Note: the PDK is modified. The flow below ran on ASAP7 with modified .lib files, in which the cells' delays, pin capacitances and power were randomly rescaled. The results are therefore not those of the original ASAP7. The other PDK files (.lef, .gds, wire RC) are unchanged.

===== config.mk =====
export PLATFORM = asap7
export DESIGN_NAME = mfun_step
export DESIGN_NICKNAME = d
export VERILOG_FILES = /design/src/rtl/mfun_step.sv
export SDC_FILE = /design/constraint.sdc
export NUM_CORES = 1
export LEC_CHECK = 0
export BC_NLDM_LIB_FILES = /design/modified/asap7sc7p5t_AO_RVT_FF_nldm_211120.lib /design/modified/asap7sc7p5t_INVBUF_RVT_FF_nldm_220122.lib /design/modified/asap7sc7p5t_OA_RVT_FF_nldm_211120.lib /design/modified/asap7sc7p5t_SIMPLE_RVT_FF_nldm_211120.lib /design/modified/asap7sc7p5t_SEQ_RVT_FF_nldm_220123.lib
export BUFFER_PORTS_ARGS = -buffer_cell BUFx2_ASAP7_75t_R
export CAP_MARGIN = 20
export CORE_UTILIZATION = 43
export CORNER = BC
export CTS_BUF_LIST = BUFx16f_ASAP7_75t_R
export DETAILED_ROUTE_END_ITERATION = 12
export PLACE_DENSITY = 0.75
export SLEW_MARGIN = 20
export SYNTH_ARGS = -nofsm -noshare
export SYNTH_HDL_FRONTEND = slang
export SYNTH_SLANG_ARGS = --single-unit

===== constraint.sdc =====
# times in ps, capacitances in fF
create_clock -name clk -period 270 [get_ports clk]
set_input_delay 13.5 -clock clk [delete_from_list [all_inputs] [get_ports clk]]
set_output_delay 13.5 -clock clk [all_outputs]
set_load 0.5 [all_outputs]

===== src/rtl/mfun_step.sv =====
// Bit-serial LFSR step engine: loads phase and taps, accumulates feedback parity one bit per cycle,
// then presents the shifted phase, the feedback bit and a one-cycle strobe. Optional macro: MFUN_ZERO_GUARD_EN.
module mfun_step #(
    parameter int WIDTH = 4
) (
    input  logic             clk,
    input  logic             rst_n,
    input  logic [WIDTH-1:0] fase,
    input  logic [WIDTH-1:0] type_f,
    output logic [WIDTH-1:0] fase_new,
    output logic             sum,
    output logic             control
);

    // state  | meaning
    // LOAD   | capture fase/type_f into shadow registers, clear accumulator and index
    // ACC    | fold one tapped phase bit per cycle into the parity accumulator
    // DONE   | publish sum and the shifted phase
    // STROBE | raise control for the following cycle

    localparam int IDX_W = (WIDTH > 2) ? $clog2(WIDTH) : 1;
    localparam logic [IDX_W-1:0] IDX_LAST = IDX_W'(WIDTH - 1);

    typedef enum logic [1:0] {
        LOAD   = 2'd0,
        ACC    = 2'd1,
        DONE   = 2'd2,
        STROBE = 2'd3
    } state_t;

    state_t           state_q, state_d;
    logic [WIDTH-1:0] f_q, f_d;
    logic [WIDTH-1:0] t_q, t_d;
    logic             acc_q, acc_d;
    logic [IDX_W-1:0] idx_q, idx_d;
    logic [WIDTH-1:0] fase_new_q, fase_new_d;
    logic             sum_q, sum_d;
    logic             control_q, control_d;

    always_ff @(posedge clk) begin
        if (!rst_n) begin
            state_q    <= LOAD;
            f_q        <= '0;
            t_q        <= '0;
            acc_q      <= 1'b0;
            idx_q      <= '0;
            fase_new_q <= '0;
            sum_q      <= 1'b0;
            control_q  <= 1'b0;
        end else begin
            state_q    <= state_d;
            f_q        <= f_d;
            t_q        <= t_d;
            acc_q      <= acc_d;
            idx_q      <= idx_d;
            fase_new_q <= fase_new_d;
            sum_q      <= sum_d;
            control_q  <= control_d;
        end
    end

    always_comb begin
        state_d    = state_q;
        f_d        = f_q;
        t_d        = t_q;
        acc_d      = acc_q;
        idx_d      = idx_q;
        fase_new_d = fase_new_q;
        sum_d      = sum_q;
        control_d  = 1'b0;

        case (state_q)
            LOAD: begin
`ifdef MFUN_ZERO_GUARD_EN
                // Seed the LSB so an all-zero phase cannot lock the sequence.
                f_d = (fase == '0) ? WIDTH'(1) : fase;
`else
                f_d = fase;
`endif
                t_d     = type_f;
                acc_d   = 1'b0;
                idx_d   = '0;
                state_d = ACC;
            end
            ACC: begin
                acc_d = acc_q ^ (f_q[idx_q] & t_q[idx_q]);
                if (idx_q == IDX_LAST) begin
                    state_d = DONE;
                end else begin
                    idx_d = idx_q + IDX_W'(1);
                end
            end
            DONE: begin
                sum_d      = acc_q;
                fase_new_d = {f_q[WIDTH-2:0], acc_q};
                state_d    = STROBE;
            end
            STROBE: begin
                // Registered, so control is visible the cycle after STROBE, once outputs have settled.
                control_d = 1'b1;
                state_d   = LOAD;
            end
            default: begin
                state_d = LOAD;
            end
        endcase
    end

    assign fase_new = fase_new_q;
    assign sum      = sum_q;
    assign control  = control_q;

endmodule


===== asap7_excerpts/config.mk =====
# From asap7/config.mk (excerpt)
# A value set with ?= is a default, which the design's own settings replace.
export DONT_USE_CELLS          = *x1p*_ASAP7* *xp*_ASAP7*
export DONT_USE_CELLS          += SDF* ICG*
export IO_PLACER_H             ?= M4
export IO_PLACER_V             ?= M5
export PLACE_DENSITY ?= 0.60
export MIN_ROUTING_LAYER       ?= M2
export MIN_CLK_ROUTING_LAYER   ?= M4
export MAX_ROUTING_LAYER       ?= M7

===== asap7_excerpts/tech.lef =====
# From asap7/lef/asap7_tech_1x_201209.lef (excerpt)
LAYER M1
  TYPE ROUTING ;
  DIRECTION VERTICAL ;
  PITCH 0.036 ;
  WIDTH 0.018 ;
END M1
LAYER M2
  TYPE ROUTING ;
  DIRECTION HORIZONTAL ;
  WIDTH 0.018 ;
  PITCH 0.045 0.036 ;
END M2
LAYER M3
  TYPE ROUTING ;
  DIRECTION VERTICAL ;
  PITCH 0.036 ;
  WIDTH 0.018 ;
END M3
LAYER M4
  TYPE ROUTING ;
  DIRECTION HORIZONTAL ;
  PITCH 0.048 ;
  WIDTH 0.024 ;
END M4
LAYER M5
  TYPE ROUTING ;
  DIRECTION VERTICAL ;
  PITCH 0.048 ;
  WIDTH 0.024 ;
END M5
LAYER M6
  TYPE ROUTING ;
  DIRECTION HORIZONTAL ;
  PITCH 0.064 ;
  WIDTH 0.032 ;
END M6
LAYER M7
  TYPE ROUTING ;
  DIRECTION VERTICAL ;
  PITCH 0.064 ;
  WIDTH 0.032 ;
  TYPE ROUTING ;
  DIRECTION VERTICAL ;
END M7
# From asap7/lef/asap7sc7p5t_28_R_1x_220121a.lef (excerpt)
SITE asap7sc7p5t
  CLASS CORE ;
  SIZE 0.054 BY 0.270 ;
END asap7sc7p5t

===== asap7_excerpts/setRC.tcl =====
# From asap7/setRC.tcl (excerpt)
# Resistance in kohm and capacitance in fF, per um of wire. Final timing uses extracted values instead.
set_layer_rc -layer M2 -resistance 4.62311E-02 -capacitance 1.84542E-01
set_layer_rc -layer M3 -resistance 3.63251E-02 -capacitance 1.53955E-01
set_layer_rc -layer M4 -resistance 2.03083E-02 -capacitance 1.89434E-01
set_layer_rc -layer M5 -resistance 1.93005E-02 -capacitance 1.71593E-01
set_layer_rc -layer M6 -resistance 1.18619E-02 -capacitance 1.76146E-01
set_layer_rc -layer M7 -resistance 1.25311E-02 -capacitance 1.47030E-01
set_wire_rc -signal -resistance 3.23151E-02 -capacitance 1.73323E-01
set_wire_rc -clock -resistance 5.13971E-02 -capacitance 1.44549E-01

===== asap7_excerpts/modified/cells.lib =====
/* modified .lib (not the original values) */
/* An excerpt, not the whole library; the values are the modified ones that the flow read. Cells:
   for some kinds of gate, the type with the most total area after synthesis of the first run. Some
   cells of the worst setup path after synthesis of the first run are included. Some of that path's
   arcs have their delay table, with only the index points near the path's slews and loads. Where
   several tables fit an arc's edges, the slowest sets its delay; tables that set no delay on this
   path are left out. The other tables are samples, cut to their first index points. Units and
   nominal conditions, the same in each file, are given once. Everything else is left out. */
/* /design/modified/asap7sc7p5t_AO_RVT_FF_nldm_211120.lib (modified) */
library (asap7sc7p5t_AO_RVT_FF_nldm_211120) {
  delay_model : table_lookup;
  capacitive_load_unit (1,ff);
  leakage_power_unit : "1pW";
  time_unit : "1ps";
  voltage_unit : "1V";
  nom_voltage : 0.77;
  lu_table_template (delay_template_7x7_x1) {
    variable_1 : input_net_transition;
    variable_2 : total_output_net_capacitance;
  }
  cell (AO21x1_ASAP7_75t_R) {
    area : 0.08748;
    leakage_power () {
      value : 118.922;
    }
    pin (Y) {
      direction : output;
      function : "(A1 * A2) + (B)";
      timing () {
        related_pin : "A1";
        timing_sense : positive_unate;
        timing_type : combinational;
        cell_rise (delay_template_7x7_x1) {
          index_1 ("5, 10");
          index_2 ("0.72, 1.44, 2.88");
          values ( \
            "11.4441, 13.5553, 17.3368", \
            "12.259, 14.3736, 18.1501" \
          );
        }
      }
    }
    pin (A1) {
      direction : input;
      capacitance : 0.558007;
    }
    pin (A2) {
      direction : input;
      capacitance : 0.570756;
    }
    pin (B) {
      direction : input;
      capacitance : 0.571017;
    }
  }
}
/* /design/modified/asap7sc7p5t_INVBUF_RVT_FF_nldm_220122.lib (modified) */
library (asap7sc7p5t_INVBUF_RVT_FF_nldm_211120) {
  lu_table_template (delay_template_7x7_x1) {
    variable_1 : input_net_transition;
    variable_2 : total_output_net_capacitance;
  }
  cell (BUFx12f_ASAP7_75t_R) {
    area : 0.26244;
    pin (Y) {
      direction : output;
      function : "A";
      timing () {
        related_pin : "A";
        timing_sense : positive_unate;
        timing_type : combinational;
        cell_rise (delay_template_7x7_x1) {
          index_1 ("40, 80, 160");
          index_2 ("5.76, 11.52, 23.04");
          values ( \
            "27.4393, 30.1676, 34.8581", \
            "33.724, 36.5976, 41.3537", \
            "41.5299, 44.6628, 49.6925" \
          );
        }
      }
    }
    pin (A) {
      direction : input;
      capacitance : 2.6798;
    }
  }
  cell (BUFx6f_ASAP7_75t_R) {
    area : 0.1458;
    leakage_power () {
      value : 430.534;
    }
    pin (Y) {
      direction : output;
      function : "A";
    }
    pin (A) {
      direction : input;
      capacitance : 1.37315;
    }
  }
  cell (INVx1_ASAP7_75t_R) {
    area : 0.04374;
    leakage_power () {
      value : 50.8813;
    }
    pin (Y) {
      direction : output;
      function : "!A";
      timing () {
        related_pin : "A";
        timing_sense : negative_unate;
        timing_type : combinational;
        cell_rise (delay_template_7x7_x1) {
          index_1 ("5, 10, 20");
          index_2 ("0.72, 1.44");
          values ( \
            "4.63325, 6.39499", \
            "5.95176, 7.89517", \
            "7.81771, 10.3991" \
          );
        }
      }
    }
    pin (A) {
      direction : input;
      capacitance : 0.834134;
    }
  }
}
/* /design/modified/asap7sc7p5t_OA_RVT_FF_nldm_211120.lib (modified) */
library (asap7sc7p5t_OA_RVT_FF_nldm_211120) {
  lu_table_template (delay_template_7x7_x1) {
    variable_1 : input_net_transition;
    variable_2 : total_output_net_capacitance;
  }
  power_lut_template (power_template_7x7_x1) {
    variable_1 : input_transition_time;
    variable_2 : total_output_net_capacitance;
  }
  cell (OA211x2_ASAP7_75t_R) {
    area : 0.11664;
    leakage_power () {
      value : 205.457;
    }
    pin (Y) {
      direction : output;
      function : "(A1 * B * C) + (A2 * B * C)";
      timing () {
        related_pin : "B";
        timing_sense : positive_unate;
        timing_type : combinational;
        when : "(A1 * A2 * C)";
        cell_fall (delay_template_7x7_x1) {
          index_1 ("10, 20");
          index_2 ("1.44, 2.88");
          values ( \
            "34.2147, 37.8379", \
            "38.1556, 41.784" \
          );
        }
      }
      internal_power () {
        related_pin : "C";
        when : "(!A1 * A2 * B)";
        rise_power (power_template_7x7_x1) {
          index_1 ("5, 10, 20");
          index_2 ("1.44, 2.88");
          values ( \
            "0.234615, 0.240748", \
            "0.232439, 0.238365", \
            "0.229739, 0.234745" \
          );
        }
      }
    }
    pin (A1) {
      direction : input;
      capacitance : 0.600694;
    }
    pin (A2) {
      direction : input;
      capacitance : 0.633165;
    }
    pin (B) {
      direction : input;
      capacitance : 0.485089;
    }
    pin (C) {
      direction : input;
      capacitance : 0.49646;
    }
  }
}
/* /design/modified/asap7sc7p5t_SIMPLE_RVT_FF_nldm_211120.lib (modified) */
library (asap7sc7p5t_SIMPLE_RVT_FF_nldm_250407) {
  lu_table_template (delay_template_7x7) {
    variable_1 : input_net_transition;
    variable_2 : total_output_net_capacitance;
  }
  power_lut_template (power_template_7x7) {
    variable_1 : input_transition_time;
    variable_2 : total_output_net_capacitance;
  }
  cell (AND3x1_ASAP7_75t_R) {
    area : 0.08748;
    cell_leakage_power : 157.337;
    leakage_power () {
      value : 157.337;
    }
    pin (Y) {
      direction : output;
      function : "(A * B * C)";
      timing () {
        related_pin : "A";
        timing_sense : positive_unate;
        timing_type : combinational;
        cell_rise (delay_template_7x7) {
          index_1 ("5, 10, 20");
          index_2 ("0.72, 1.44");
          values ( \
            "18.5999, 21.6229", \
            "20.0827, 23.0889", \
            "23.0221, 26.044" \
          );
        }
      }
    }
    pin (A) {
      direction : input;
      capacitance : 0.672922;
    }
    pin (B) {
      direction : input;
      capacitance : 0.63082;
    }
    pin (C) {
      direction : input;
      capacitance : 0.66478;
    }
  }
  cell (NAND2x1_ASAP7_75t_R) {
    area : 0.08748;
    cell_leakage_power : 113.916;
    leakage_power () {
      value : 113.916;
    }
    pin (Y) {
      direction : output;
      function : "(!A) + (!B)";
      internal_power () {
        related_pin : "B";
        rise_power (power_template_7x7) {
          index_1 ("5, 10, 20");
          index_2 ("0.72, 1.44");
          values ( \
            "0.233093, 0.254846", \
            "0.212594, 0.231467", \
            "0.205348, 0.216638" \
          );
        }
      }
    }
    pin (A) {
      direction : input;
      capacitance : 1.11135;
    }
    pin (B) {
      direction : input;
      capacitance : 1.11297;
    }
  }
  cell (NAND2x2_ASAP7_75t_R) {
    area : 0.1458;
    pin (Y) {
      direction : output;
      function : "(!A) + (!B)";
      timing () {
        related_pin : "A";
        timing_sense : negative_unate;
        timing_type : combinational;
        cell_rise (delay_template_7x7) {
          index_1 ("5, 10, 20");
          index_2 ("5.76, 11.52");
          values ( \
            "16.909, 26.4574", \
            "18.9967, 28.5743", \
            "23.271, 32.8786" \
          );
        }
      }
      timing () {
        related_pin : "B";
        timing_sense : negative_unate;
        timing_type : combinational;
        cell_fall (delay_template_7x7) {
          index_1 ("10, 20, 40");
          index_2 ("1.44, 2.88");
          values ( \
            "7.85762, 10.1528", \
            "9.5032, 12.5337", \
            "11.3648, 15.4138" \
          );
        }
      }
    }
    pin (A) {
      direction : input;
      capacitance : 2.16206;
    }
    pin (B) {
      direction : input;
      capacitance : 2.28841;
    }
  }
  cell (NOR2x1_ASAP7_75t_R) {
    area : 0.08748;
    cell_leakage_power : 115.6;
    leakage_power () {
      value : 115.6;
    }
    pin (Y) {
      direction : output;
      function : "(!A * !B)";
      timing () {
        related_pin : "A";
        timing_sense : negative_unate;
        timing_type : combinational;
        cell_rise (delay_template_7x7) {
          index_1 ("5, 10, 20");
          index_2 ("0.72, 1.44, 2.88");
          values ( \
            "10.9144, 13.9532, 19.8966", \
            "12.8749, 16.0107, 21.9838", \
            "15.4006, 19.1393, 25.7764" \
          );
        }
      }
    }
    pin (A) {
      direction : input;
      capacitance : 1.05676;
    }
    pin (B) {
      direction : input;
      capacitance : 1.07106;
    }
  }
  cell (OR2x2_ASAP7_75t_R) {
    area : 0.08748;
    cell_leakage_power : 184.762;
    leakage_power () {
      value : 184.762;
    }
    pin (Y) {
      direction : output;
      function : "(A) + (B)";
      timing () {
        related_pin : "A";
        timing_sense : positive_unate;
        timing_type : combinational;
        cell_rise (delay_template_7x7) {
          index_1 ("5, 10");
          index_2 ("1.44, 2.88, 5.76");
          values ( \
            "14.855, 17.3046, 21.6227", \
            "16.4782, 18.9213, 23.2475" \
          );
        }
      }
    }
    pin (A) {
      direction : input;
      capacitance : 0.608566;
    }
    pin (B) {
      direction : input;
      capacitance : 0.606365;
    }
  }
}
/* /design/modified/asap7sc7p5t_SEQ_RVT_FF_nldm_220123.lib (modified) */
library (asap7sc7p5t_SEQ_RVT_FF_nldm_220123) {
  lu_table_template (delay_template_7x7) {
    variable_1 : input_net_transition;
    variable_2 : total_output_net_capacitance;
  }
  power_lut_template (passive_power_template_7x1) {
    variable_1 : input_transition_time;
  }
  cell (DFFHQNx1_ASAP7_75t_R) {
    area : 0.2916;
    leakage_power () {
      value : 387.294;
    }
    pin (QN) {
      direction : output;
      function : "IQN";
      timing () {
        related_pin : "CLK";
        timing_sense : non_unate;
        timing_type : rising_edge;
        cell_fall (delay_template_7x7) {
          index_1 ("5, 10, 20");
          index_2 ("0.72, 1.44");
          values ( \
            "49.9425, 55.473", \
            "52.3063, 57.8415", \
            "56.5145, 62.0513" \
          );
        }
      }
    }
    pin (CLK) {
      direction : input;
      capacitance : 0.50635;
      internal_power () {
        when : "(!D * !QN)";
        fall_power (passive_power_template_7x1) {
          index_1 ("5, 10");
          values ( \
            "0.817531, 0.810932" \
          );
        }
      }
    }
    pin (D) {
      direction : input;
      capacitance : 0.602709;
    }
    ff (IQN,IQNN) {
      clocked_on : "CLK";
      next_state : "!D";
    }
  }
}

The following results are with the modified .lib, not the original.
The excerpt's cells in the synthesized netlist of the first run
{ "synth_cell_usage": {"columns": ["cell", "n", "area_um2"], "rows": [
  ["DFFHQNx1", 18, 5.249],
  ["OA211x2", 16, 1.866],
  ["NAND2x1", 12, 1.050],
  ["INVx1", 10, 0.437],
  ["BUFx6f", 2, 0.292],
  ["NAND2x2", 2, 0.292],
  ["BUFx12f", 1, 0.262],
  ["NOR2x1", 3, 0.262],
  ["AND3x1", 2, 0.175],
  ["AO21x1", 2, 0.175],
  ["OR2x2", 2, 0.175],
  ["types not in the excerpt (7)", 12, 1.152],
  ["total", 82, 11.387]
]} }

Worst setup path after synthesis of the first run, arc by arc
OpenSTA, ideal clock, no wires.
{ "synth_launch": {"path_type": "flip-flop to flip-flop", "launch_clock_arrival_ps": 0.0} }
{ "synth_arcs": {"columns": ["cell", "pins", "edge_in_out", "input_slew_ps", "fanout", "load_cap_fF", "cell_delay_ps", "t_out_ps"], "rows": [
  ["DFFHQNx1", "CLK->QN", "rise->fall", 0.0, 1, 1.37, 52.6, 52.6],
  ["BUFx6f", "A->Y", "fall->fall", 26.2, 8, 7.59, 29.1, 81.7],
  ["NAND2x2", "A->Y", "fall->rise", 14.9, 8, 10.46, 28.9, 110.6],
  ["BUFx12f", "A->Y", "rise->rise", 46.0, 10, 8.01, 29.5, 140.1],
  ["NAND2x2", "B->Y", "rise->fall", 13.5, 1, 0.48, 6.7, 146.8],
  ["OA211x2", "B->Y", "fall->fall", 11.1, 1, 0.60, 32.6, 179.3]
]} }
{ "synth_capture": {"arrival_time_ps": 179.3, "t_required_ps": 252.5, "slack_ps": 73.2} }

The following results are with the modified .lib, not the original.
==> results of run 1 <==
-- path summary, 6_finish.rpt --
kind | startpoint | endpoint | slack, ps | cells after the start
hold reg to reg | fase_new[2] | fase_new[2] | 72 | 2
setup reg to reg | state_q[1] | f_q[3] | 54 | 3
hold / removal | rst_n | idx_q[1] | 13 | 2
setup / recovery | state_q[1] | f_q[3] | 54 | 3
-- cells by family (layout without fill, tap and decap cells) --
family | Yosys count | in the layout | share of synthesized area [%]
DFF | 18 | 18 | 46.1
buffers and inverters | 16 | 36 | 10.6
AOI/OAI and AO/OA | 22 | 22 | 21.9
and+or+nand+nor | 26 | 26 | 21.4
-- cell usage after synthesis --
master    instances
DFFHQNx1         18
OA211x2          16
NAND2x1          12
INVx1            10
BUFx2             3
NOR2x1            3
OA21x2            3
AND3x1            2
AO21x1            2
BUFx6f            2
NAND2x2           2
OR2x2             2
OR3x1             2
AND2x2            1
AND4x2            1
AO221x1           1
BUFx12f           1
OR4x1             1
-- registers in the layout (all words and copies together), names as in the netlist --
signal and count:
f_q 4, fase_new 4, t_q 4, idx_q 2
state_q 2, acc_q 1, control 1
-- cell type report --
| type | count | area, µm² | area share [%] |
|---|---|---|---|
| Inverter | 10 | 0.437 | 3.06 |
| Sequential cell | 18 | 5.25 | 36.7 |
| Clock buffer | 3 | 0.962 | 6.73 |
| Tap cell | 36 | 1.05 | 7.34 |
| Timing Repair Buffer | 23 | 1.68 | 11.7 |
| Multi-Input combinational cell | 48 | 4.93 | 34.5 |
-- stage by stage --
stage                     worst slack (ps)  total power [W]
final                                 54.4         0.000346
after global routing                  48.1         0.000351
after CTS                             55.3         0.000347
after detailed placement              47.2         0.000147
after global placement                52.4         0.000146
after floorplan                       73.2         0.000145
-- metal layers --
| layer | global-route usage (%) | routed length, µm |
|---|---|---|
| M2 | 9.13 | 68 |
| M3 | 7.99 | 70 |
| M4 | 2.40 | 13 |
| M5 | 2.45 | 8 |
| M6 | 0 | 0 |
| M7 | 0 | 0 |
-- where the power goes --
part	switching, W	internal, W	leakage [nW]
Combinational	0.00000880	0.0000153	9.18
Sequential	0.00000505	0.000118	7.48
Clock	0.0000375	0.000161	1.61
Total	0.0000513	0.000295	18.3
-- critical path, cell delays in order (launching register included) --
cell and delay (ps):
DFFHQNx1 91, NAND2x2 67, NAND2x1 13, OA211x2 37
==> key figures, run 1 <==
Outcome
  • Status: finished clean

Yosys
  • Register area share after synthesis: between 40% and 50%
  • Netlist cell types: 18
  • Area contributors post-synth: DFFHQNx1 46%, OA211x2 16%, NAND2x1 9.2%, INVx1 3.8%, OA21x2 2.7%
  • Mean cell area of the mapped netlist: 0.139 µm²
  • Synthesized Nets: a little over 90
  • Post-synthesis register bit count: 18
  • Synth Instances: 82
  • Yosys top cell area share: 46.1%
  • Dominant cell type by area after synthesis: DFFHQNx1
  • Synth Warn #: 1
  • Mapped Area: 11.4 µm²

Critical path
  • Startpoint Class: flip-flop
  • Crit end category: flip-flop
  • CP max FO: 17
  • CP Data Required Time: 307 ps
  • Worst setup path class: flip-flop to flip-flop
  • Data arrival time of the critical path: 253 ps

Flow run
  • MaxCap Viol Count: 0

Route
  • Vias/cell: about 5.5
  • Vias: approximately 760
  • First-pass DRT Iterations: 2
  • Post-DRT Antenna Nets: 0
  • WL per Instance: 1.17 µm
  • Drt drc: 0
  • First-iteration detailed-routing DRC count: 12
  • DRT Wirelength: 161 µm

Placement
  • Dpl hpwl: 113 µm
  • Post-place instance area: ~13 µm²
  • Gpl congestion: 0.475
  • PortBufs: 15
  • Dpl cells: 127

CTS
  • Postcts setup bufs: 0
  • Htree depth: 1
  • Root Buffer: BUFx16f
  • Longest Clk Path Bufs: 2
  • Worst skew pair latency: 41 ps
  • Number of buffers created by CTS: 3
  • Sink Count: 18
  • Hold bufs inserted after CTS: 8
  • Clock slew at reported path FFs: 10 ps
  • PostCTS Resize Cnt: 0
  • CTS tree: built

Die
  • I/O Pins: 16
  • Die height: 7.15 µm
  • Core Rows: 18
  • Full die area: just over 50 µm²
  • Core ar.: between 20 and 25 µm²
  • Initial Util: 46.2%
  • Chip width: 7.15 µm

Timing
  • RSZ-0062 raised after global routing: false
  • Max Fclk: roughly 4.6 GHz
  • Clk_skew: 1.58 ps
  • Slew HR: 70.8%
  • Final Hold Viols: 0
  • Endpoints failing setup: 0
  • Setup TNS: 0 ps
  • Tmin final: 216 ps
  • Hold slack: 12.9 ps
  • Final period util: 79.9%
  • Worst-Margin Slew: between 90 and 100 ps
  • Max-slew violation count: 0

Finish
  • Total Nets Final: 114
  • Final Util: between 50% and 60%
  • Share of cells above drive strength 1: 50.0%
  • Leading cell types in the layout, fill and taps excluded: 23 x BUFx2, 18 x DFFHQNx1, 16 x OA211x2, 12 x NAND2x1, 10 x INVx1
  • Fill cell count: 119
  • Final Instance Area: 14.3 µm²
  • Cell Count, Final, Fillers Out: 138
  • Most common cell after layout, fill and taps aside: BUFx2
  • Synthesis-to-layout area growth: 25.6%
  • Antenna Cells: 0

Min path
  • Hold Crit Class: primary input to flip-flop

Global route
  • Vias in the first global route: 756
  • GRT Total Usage: 4.43%
  • Largest net degree at the start of global routing: 21
  • Total congestion overflow: 0
  • First-pass GRT wire length: 292 µm

Pwr
  • Lkg Pwr: between 15 and 20 nW
  • PD cells: between 20000 and 25000 nW/µm²
  • Max VDD drop: 11.4 mV
No activity file was read; power rests on OpenSTA's default activity.
==> run 2, diff against run 1 <==
==> constraint.sdc (replaced) <==
# times in ps, capacitances in fF
create_clock -name clk -period 220 [get_ports clk]
set_input_delay 11 -clock clk [delete_from_list [all_inputs] [get_ports clk]]
set_output_delay 11 -clock clk [all_outputs]
set_load 0.5 [all_outputs]
The following results are with the modified .lib, not the original.
==> run 2 against run 1 <==
Sequential power increased by 22%. Clock power increased by 25%. First-iteration DRC count decreased by 58%. Die area unchanged. Design area increased by 2.1%. Power increased by 25%. Setup slack got worse by 27 ps. Via count increased by 0.52%. Register-to-register slack got worse by 27 ps. Sequential cell count unchanged.
==> key figures, run 2 (synthesis gave the netlist of run 1 again) <==
Route
  • Vias/cell: 5.40 (-2.3%)
  • WL per Instance: 1.21 µm (+3.8%)
  • First-pass DRT Iterations: 2 (unchanged)
  • M2 WL: 66 µm (-2.9%)
  • Vias: 767 (+0.52%)
  • M4 wire length: 17 µm (+31%)
  • DRT Wirelength: 172 µm (+6.8%)
  • Post-DRT Antenna Nets: 0 (unchanged)
  • WL M3: 75 µm (+7.1%)
  • Drt drc: 0 (unchanged)
  • Top layer in use: M5
  • First-iteration detailed-routing DRC count: 5 (-7)

CTS
  • Worst skew pair latency: 41 ps (about the same)
  • Number of buffers created by CTS: 3 (unchanged)
  • Root Buffer: BUFx16f
  • Htree depth: 1 (unchanged)
  • Hold bufs inserted after CTS: 8 (unchanged)
  • CTS tree: built
  • Sink Count: 18 (unchanged)
  • Longest Clk Path Bufs: 2 (unchanged)
  • Postcts setup bufs: 0 (unchanged)
  • Clock slew at reported path FFs: 11 ps (about the same)
  • PostCTS Resize Cnt: 0 (unchanged)

Timing
  • Max-slew violation count: 0 (unchanged)
  • Clk_skew: 1.52 ps (-0.0523 ps)
  • RSZ-0062 raised after global routing: false
  • Final Hold Viols: 0 (unchanged)
  • Endpoints failing setup: 0 (unchanged)
  • Worst-Margin Slew: 81.2 ps (-12.2 ps)
  • Setup TNS: 0 ps (unchanged)
  • Slew HR: 74.6% (+3.8 points)
  • Max Fclk: 5.20 GHz (+12%)
  • Hold slack: 9.65 ps (-3.26 ps)
  • Final period util: 87.4% (+7.6 points)
  • Tmin final: 192 ps (-23.3 ps)
  • Post-route setup slack: 27.6 ps (-26.7 ps)

Finish
  • Most common cell after layout, fill and taps aside: BUFx2
  • Antenna Cells: 0 (unchanged)
  • Leading cell types in the layout, fill and taps excluded: 23 x BUFx2, 18 x DFFHQNx1, 16 x OA211x2, 12 x NAND2x1, 11 x INVx1
  • Synthesis-to-layout area growth: 28.3%
  • Total Nets Final: 117 (+2.6%)
  • Share of cells above drive strength 1: 50.9% (+0.94 points)

Flow run
  • MaxCap Viol Count: 0 (unchanged)

Die
  • Die height: 7.15 µm (unchanged)
  • Core ar.: 24.7 µm² (unchanged)
  • Initial Util: 46.2% (unchanged)
  • Chip width: 7.15 µm (unchanged)
  • I/O Pins: 16 (unchanged)
  • Full die area: 51.1 µm² (unchanged)
  • Core Rows: 18 (unchanged)

Pwr
  • Lkg Pwr: 18.8 nW (+3.0%)
  • Tot Pwr: 0.000432 W (+25%)
  • Max VDD drop: 14.4 mV (+26%)
  • PD cells: 29600 nW/µm² (+22%)

Critical path
  • CP max FO: 5 (-12)
  • Crit end category: flip-flop
  • Startpoint Class: flip-flop
  • Worst setup path class: flip-flop to flip-flop
  • Data arrival time of the critical path: 231 ps (-22 ps)
  • CP Data Required Time: 259 ps (-49 ps)

Min path
  • Hold Crit Class: primary input to flip-flop

Placement
  • Dpl hpwl: 117 µm (+4.1%)
  • DP Worst Slack: 23.1 ps (-24.1 ps)
  • PortBufs: 15 (unchanged)
  • Gpl congestion: 0.489 (+2.9%)

Global route
  • Total congestion overflow: 0 (unchanged)
  • Largest net degree at the start of global routing: 21 (unchanged)
  • GRT Total Usage: 4.88% (+0.45 points)
  • First-pass GRT wire length: 306 µm (+4.8%)
  • Vias in the first global route: 762 (+0.79%)

Outcome
  • Status: finished clean
[run 2: area by class of cell]
type | instances | area (µm²)
clock buffers | 3 | 0.962
clock inverters | 1 | 0.0437
fillers | 122 | 10.1
inverters | 10 | 0.437
multi-input cells | 48 | 4.93
flip-flops and latches | 18 | 5.25
well taps | 36 | 1.05
repair buffers | 26 | 1.94
[run 2: path summary, 6_finish.rpt]
| check | from | endpoint | slack, ps | cells past startpoint |
|---|---|---|---|---|
| worst max register to register | idx_q[0] | acc_q | 28 | 4 |
| worst max-delay path | idx_q[0] | acc_q | 28 | 4 |
| worst min-delay path | rst_n | idx_q[1] | 10 | 2 |
| worst min register to register | fase_new[1] | fase_new[1] | 72 | 2 |
[run 2: critical path, cell delays in order (launching register included)]
cell and delay (ps):
DFFHQNx1 73, OR3x1 29, OA211x2 36, OA211x2 30
AO221x1 21
[run 2: metal layers]
| metal | GRT usage, % | vias to the layer above |
|---|---|---|
| M6 | 0 | 0 |
| M3 | 8.30 | 37 |
| M4 | 2.73 | 13 |
| M2 | 9.58 | 392 |
| M5 | 3.80 | 0 |
| M1 | - | 325 |
| M7 | 0 | - |
[run 2: power by group]
group,internal [W],total (W),switching [W]
sequential,0.000145,0.000150,0.00000543
clock,0.000200,0.000249,0.0000498
combinational,0.0000204,0.0000325,0.0000120
[run 2: metrics by stage]
| step | instance area (µm²) | std cells | utilization [%] |
|---|---|---|---|
| finish | 14.6 | 142 | 59.2 |
| global route | 14.6 | 142 | 59.2 |
| CTS | 14.6 | 142 | 59.2 |
| detailed placement | 13.0 | 130 | 52.8 |
| global placement | 13.0 | 130 | 52.8 |
| floorplan | 11.4 | 82 | - |
==> run 3, diff against run 2 <==
==> constraint.sdc (replaced) <==
# times in ps, capacitances in fF
create_clock -name clk -period 200 [get_ports clk]
set_input_delay 10 -clock clk [delete_from_list [all_inputs] [get_ports clk]]
set_output_delay 10 -clock clk [all_outputs]
set_load 0.5 [all_outputs]
The following results are with the modified .lib, not the original.
==> run 3 against run 2 <==
Combinational power up 22%. Non-clock buffer count up 3. Via count up 4.3%. Setup slack worse by 18 ps. Sequential power up 9%. Register-to-register slack worse by 18 ps. Worst hold slack worse by 0.58 ps.
==> key figures, run 3 (synthesis gave the netlist of run 1 again) <==
Route
  • WL per Instance: 1.22 µm (+0.78%)
  • First-pass DRT Iterations: 2 (unchanged)
  • M4 wire length: 19 µm (+12%)
  • Post-DRT Antenna Nets: 0 (unchanged)
  • Drt drc: 0 (unchanged)
  • DRT Wirelength: 177 µm (+2.9%)
  • Vias/cell: 5.52 (+2.1%)
  • First-iteration detailed-routing DRC count: 8 (+3)
  • M2 WL: 67 µm (+1.5%)
  • Vias: 800 (+4.3%)
  • Top layer in use: M5
  • WL M3: 78 µm (+4.0%)

Die
  • Full die area: 51.1 µm² (unchanged)
  • I/O Pins: 16 (unchanged)
  • Chip width: 7.15 µm (unchanged)
  • Core Rows: 18 (unchanged)
  • Core ar.: 24.7 µm² (unchanged)
  • Initial Util: 46.2% (unchanged)
  • Die height: 7.15 µm (unchanged)

Finish
  • Antenna Cells: 0 (unchanged)
  • Final Util: 60.3% (+1.1 points)
  • Leading cell types in the layout, fill and taps excluded: 23 x BUFx2, 18 x DFFHQNx1, 16 x OA211x2, 12 x NAND2x1, 11 x INVx1
  • Share of cells above drive strength 1: 52.3% (+1.4 points)
  • Total Nets Final: 120 (+2.6%)
  • Most common cell after layout, fill and taps aside: BUFx2
  • Synthesis-to-layout area growth: 30.6%

Critical path
  • R2R setup slack: 10 ps (-18 ps)
  • Startpoint Class: flip-flop
  • Critical path origin: idx_q[0]
  • R2R Path End: acc_q
  • Worst Setup EP: acc_q
  • Data arrival time of the critical path: 228 ps (-3 ps)
  • Worst setup path class: flip-flop to flip-flop
  • CP max FO: 5 (unchanged)
  • CP Data Required Time: 238 ps (-21 ps)
  • Crit end category: flip-flop
  • Reg2Reg Depth: 4 (unchanged)
  • R2R Path Start: idx_q[0]

CTS
  • PostCTS Resize Cnt: 0 (unchanged)
  • Htree depth: 1 (unchanged)
  • Root Buffer: BUFx16f
  • Sink Count: 18 (unchanged)
  • Worst skew pair latency: 41 ps (about the same)
  • Postcts setup bufs: 0 (unchanged)
  • Clock slew at reported path FFs: 10 ps (about the same)
  • CTS tree: built
  • Hold bufs inserted after CTS: 8 (unchanged)
  • Longest Clk Path Bufs: 2 (unchanged)
  • Number of buffers created by CTS: 3 (unchanged)

Global route
  • First-pass GRT wire length: 300 µm (-2.0%)
  • Vias in the first global route: 762 (unchanged)
  • GRT Total Usage: 4.81% (-0.073 points)
  • Total congestion overflow: 0 (unchanged)
  • Largest net degree at the start of global routing: 21 (unchanged)

Pwr
  • Sequential Power Share: 34.4% (-0.4 points)
  • Pint: 0.000404 W (+11%)
  • Lkg Pwr: 19.3 nW (+2.3%)
  • Clk pwr share: 57.2% (-0.5 points)
  • Sw Pwr: 0.0000735 W (+9.2%)
  • Sw frac: 15.4% (-0.18 points)
  • PD cells: 32100 nW/µm² (+8.6%)
  • Part of the power in combinational logic: 8.3% (+0.8 points)
  • Max VDD drop: 13.6 mV (-5.5%)

Timing
  • Setup TNS: 0 ps (unchanged)
  • RSZ-0062 raised after global routing: false
  • Max-slew violation count: 0 (unchanged)
  • Worst-Margin Slew: 85.9 ps (+4.65 ps)
  • Slew HR: 73.2% (-1.5 points)
  • Final period util: 95.1% (+7.6 points)
  • Endpoints failing setup: 0 (unchanged)
  • Max Fclk: 5.26 GHz (+1.2%)
  • Clk_skew: 1.21 ps (-0.311 ps)
  • Final Hold Viols: 0 (unchanged)
  • Tmin final: 190 ps (-2.23 ps)

Flow run
  • MaxCap Viol Count: 0 (unchanged)

Min path
  • Hold Crit Class: primary input to flip-flop

Placement
  • Gpl congestion: 0.472 (-3.6%)
  • PortBufs: 15 (unchanged)
  • Dpl hpwl: 116 µm (-1.2%)

Outcome
  • Status: finished clean
-- run 3: final cells by class --
| type | count | area (µm²) |
|---|---|---|
| clock buffer | 3 | 0.962 |
| clock inverter | 1 | 0.0437 |
| fill | 138 | 9.80 |
| inverter | 10 | 0.437 |
| multi-input combinational | 48 | 4.93 |
| sequential | 18 | 5.25 |
| tap | 36 | 1.05 |
| timing repair buffer | 29 | 2.20 |
-- run 3: critical path, stage by stage (launching register included) --
cell and delay, ps:
DFFHQNx1 73, OR3x1 29, OA211x2 35, OA211x2 30, AO221x1 21
-- run 3: worst min-delay path by stage --
stage               slack (ps)  startpoint        to  cells past startpoint
finish                       9       rst_n  idx_q[1]                      2
global route                10       rst_n  idx_q[1]                      2
CTS                          8       rst_n  idx_q[1]                      2
detailed placement          38   type_f[1]    t_q[1]                      2
global placement            38   type_f[1]    t_q[1]                      2
floorplan                   22     fase[0]    f_q[0]                      1
-- run 3: per-stage QoR --
stage | instance area (µm²) | setup WS, ps | hold WS, ps | total power, W | std cells
finish | 14.9 | 9.87 | 9.07 | 0.000478 | 145
global route | 14.9 | 6.54 | 9.95 | 0.000486 | 145
CTS | 14.9 | 9.41 | 7.82 | 0.000480 | 145
detailed placement | 13.3 | 3.47 | 38.5 | 0.000203 | 133
global placement | 13.3 | 7.66 | 38.3 | 0.000203 | 133
floorplan | 11.4 | 3.21 | 21.7 | 0.000196 | 82
-- run 3: power groups by stage --
stage               clock, W  sequential (W)  combinational [W]
finish              0.000273        0.000164          0.0000398
global route        0.000280        0.000165          0.0000413
floorplan                  0        0.000169          0.0000274
CTS                 0.000276        0.000164          0.0000397
global placement           0        0.000169          0.0000345
detailed placement         0        0.000169          0.0000346
-- run 3: layer usage --
layer  vias to the layer above  global-route usage, %
M7                           -                      0
M6                           0                      0
M5                           0                   3.63
M4                          11                   2.40
M3                          39                   9.06
M2                         419                   8.75
M1                         331                      -
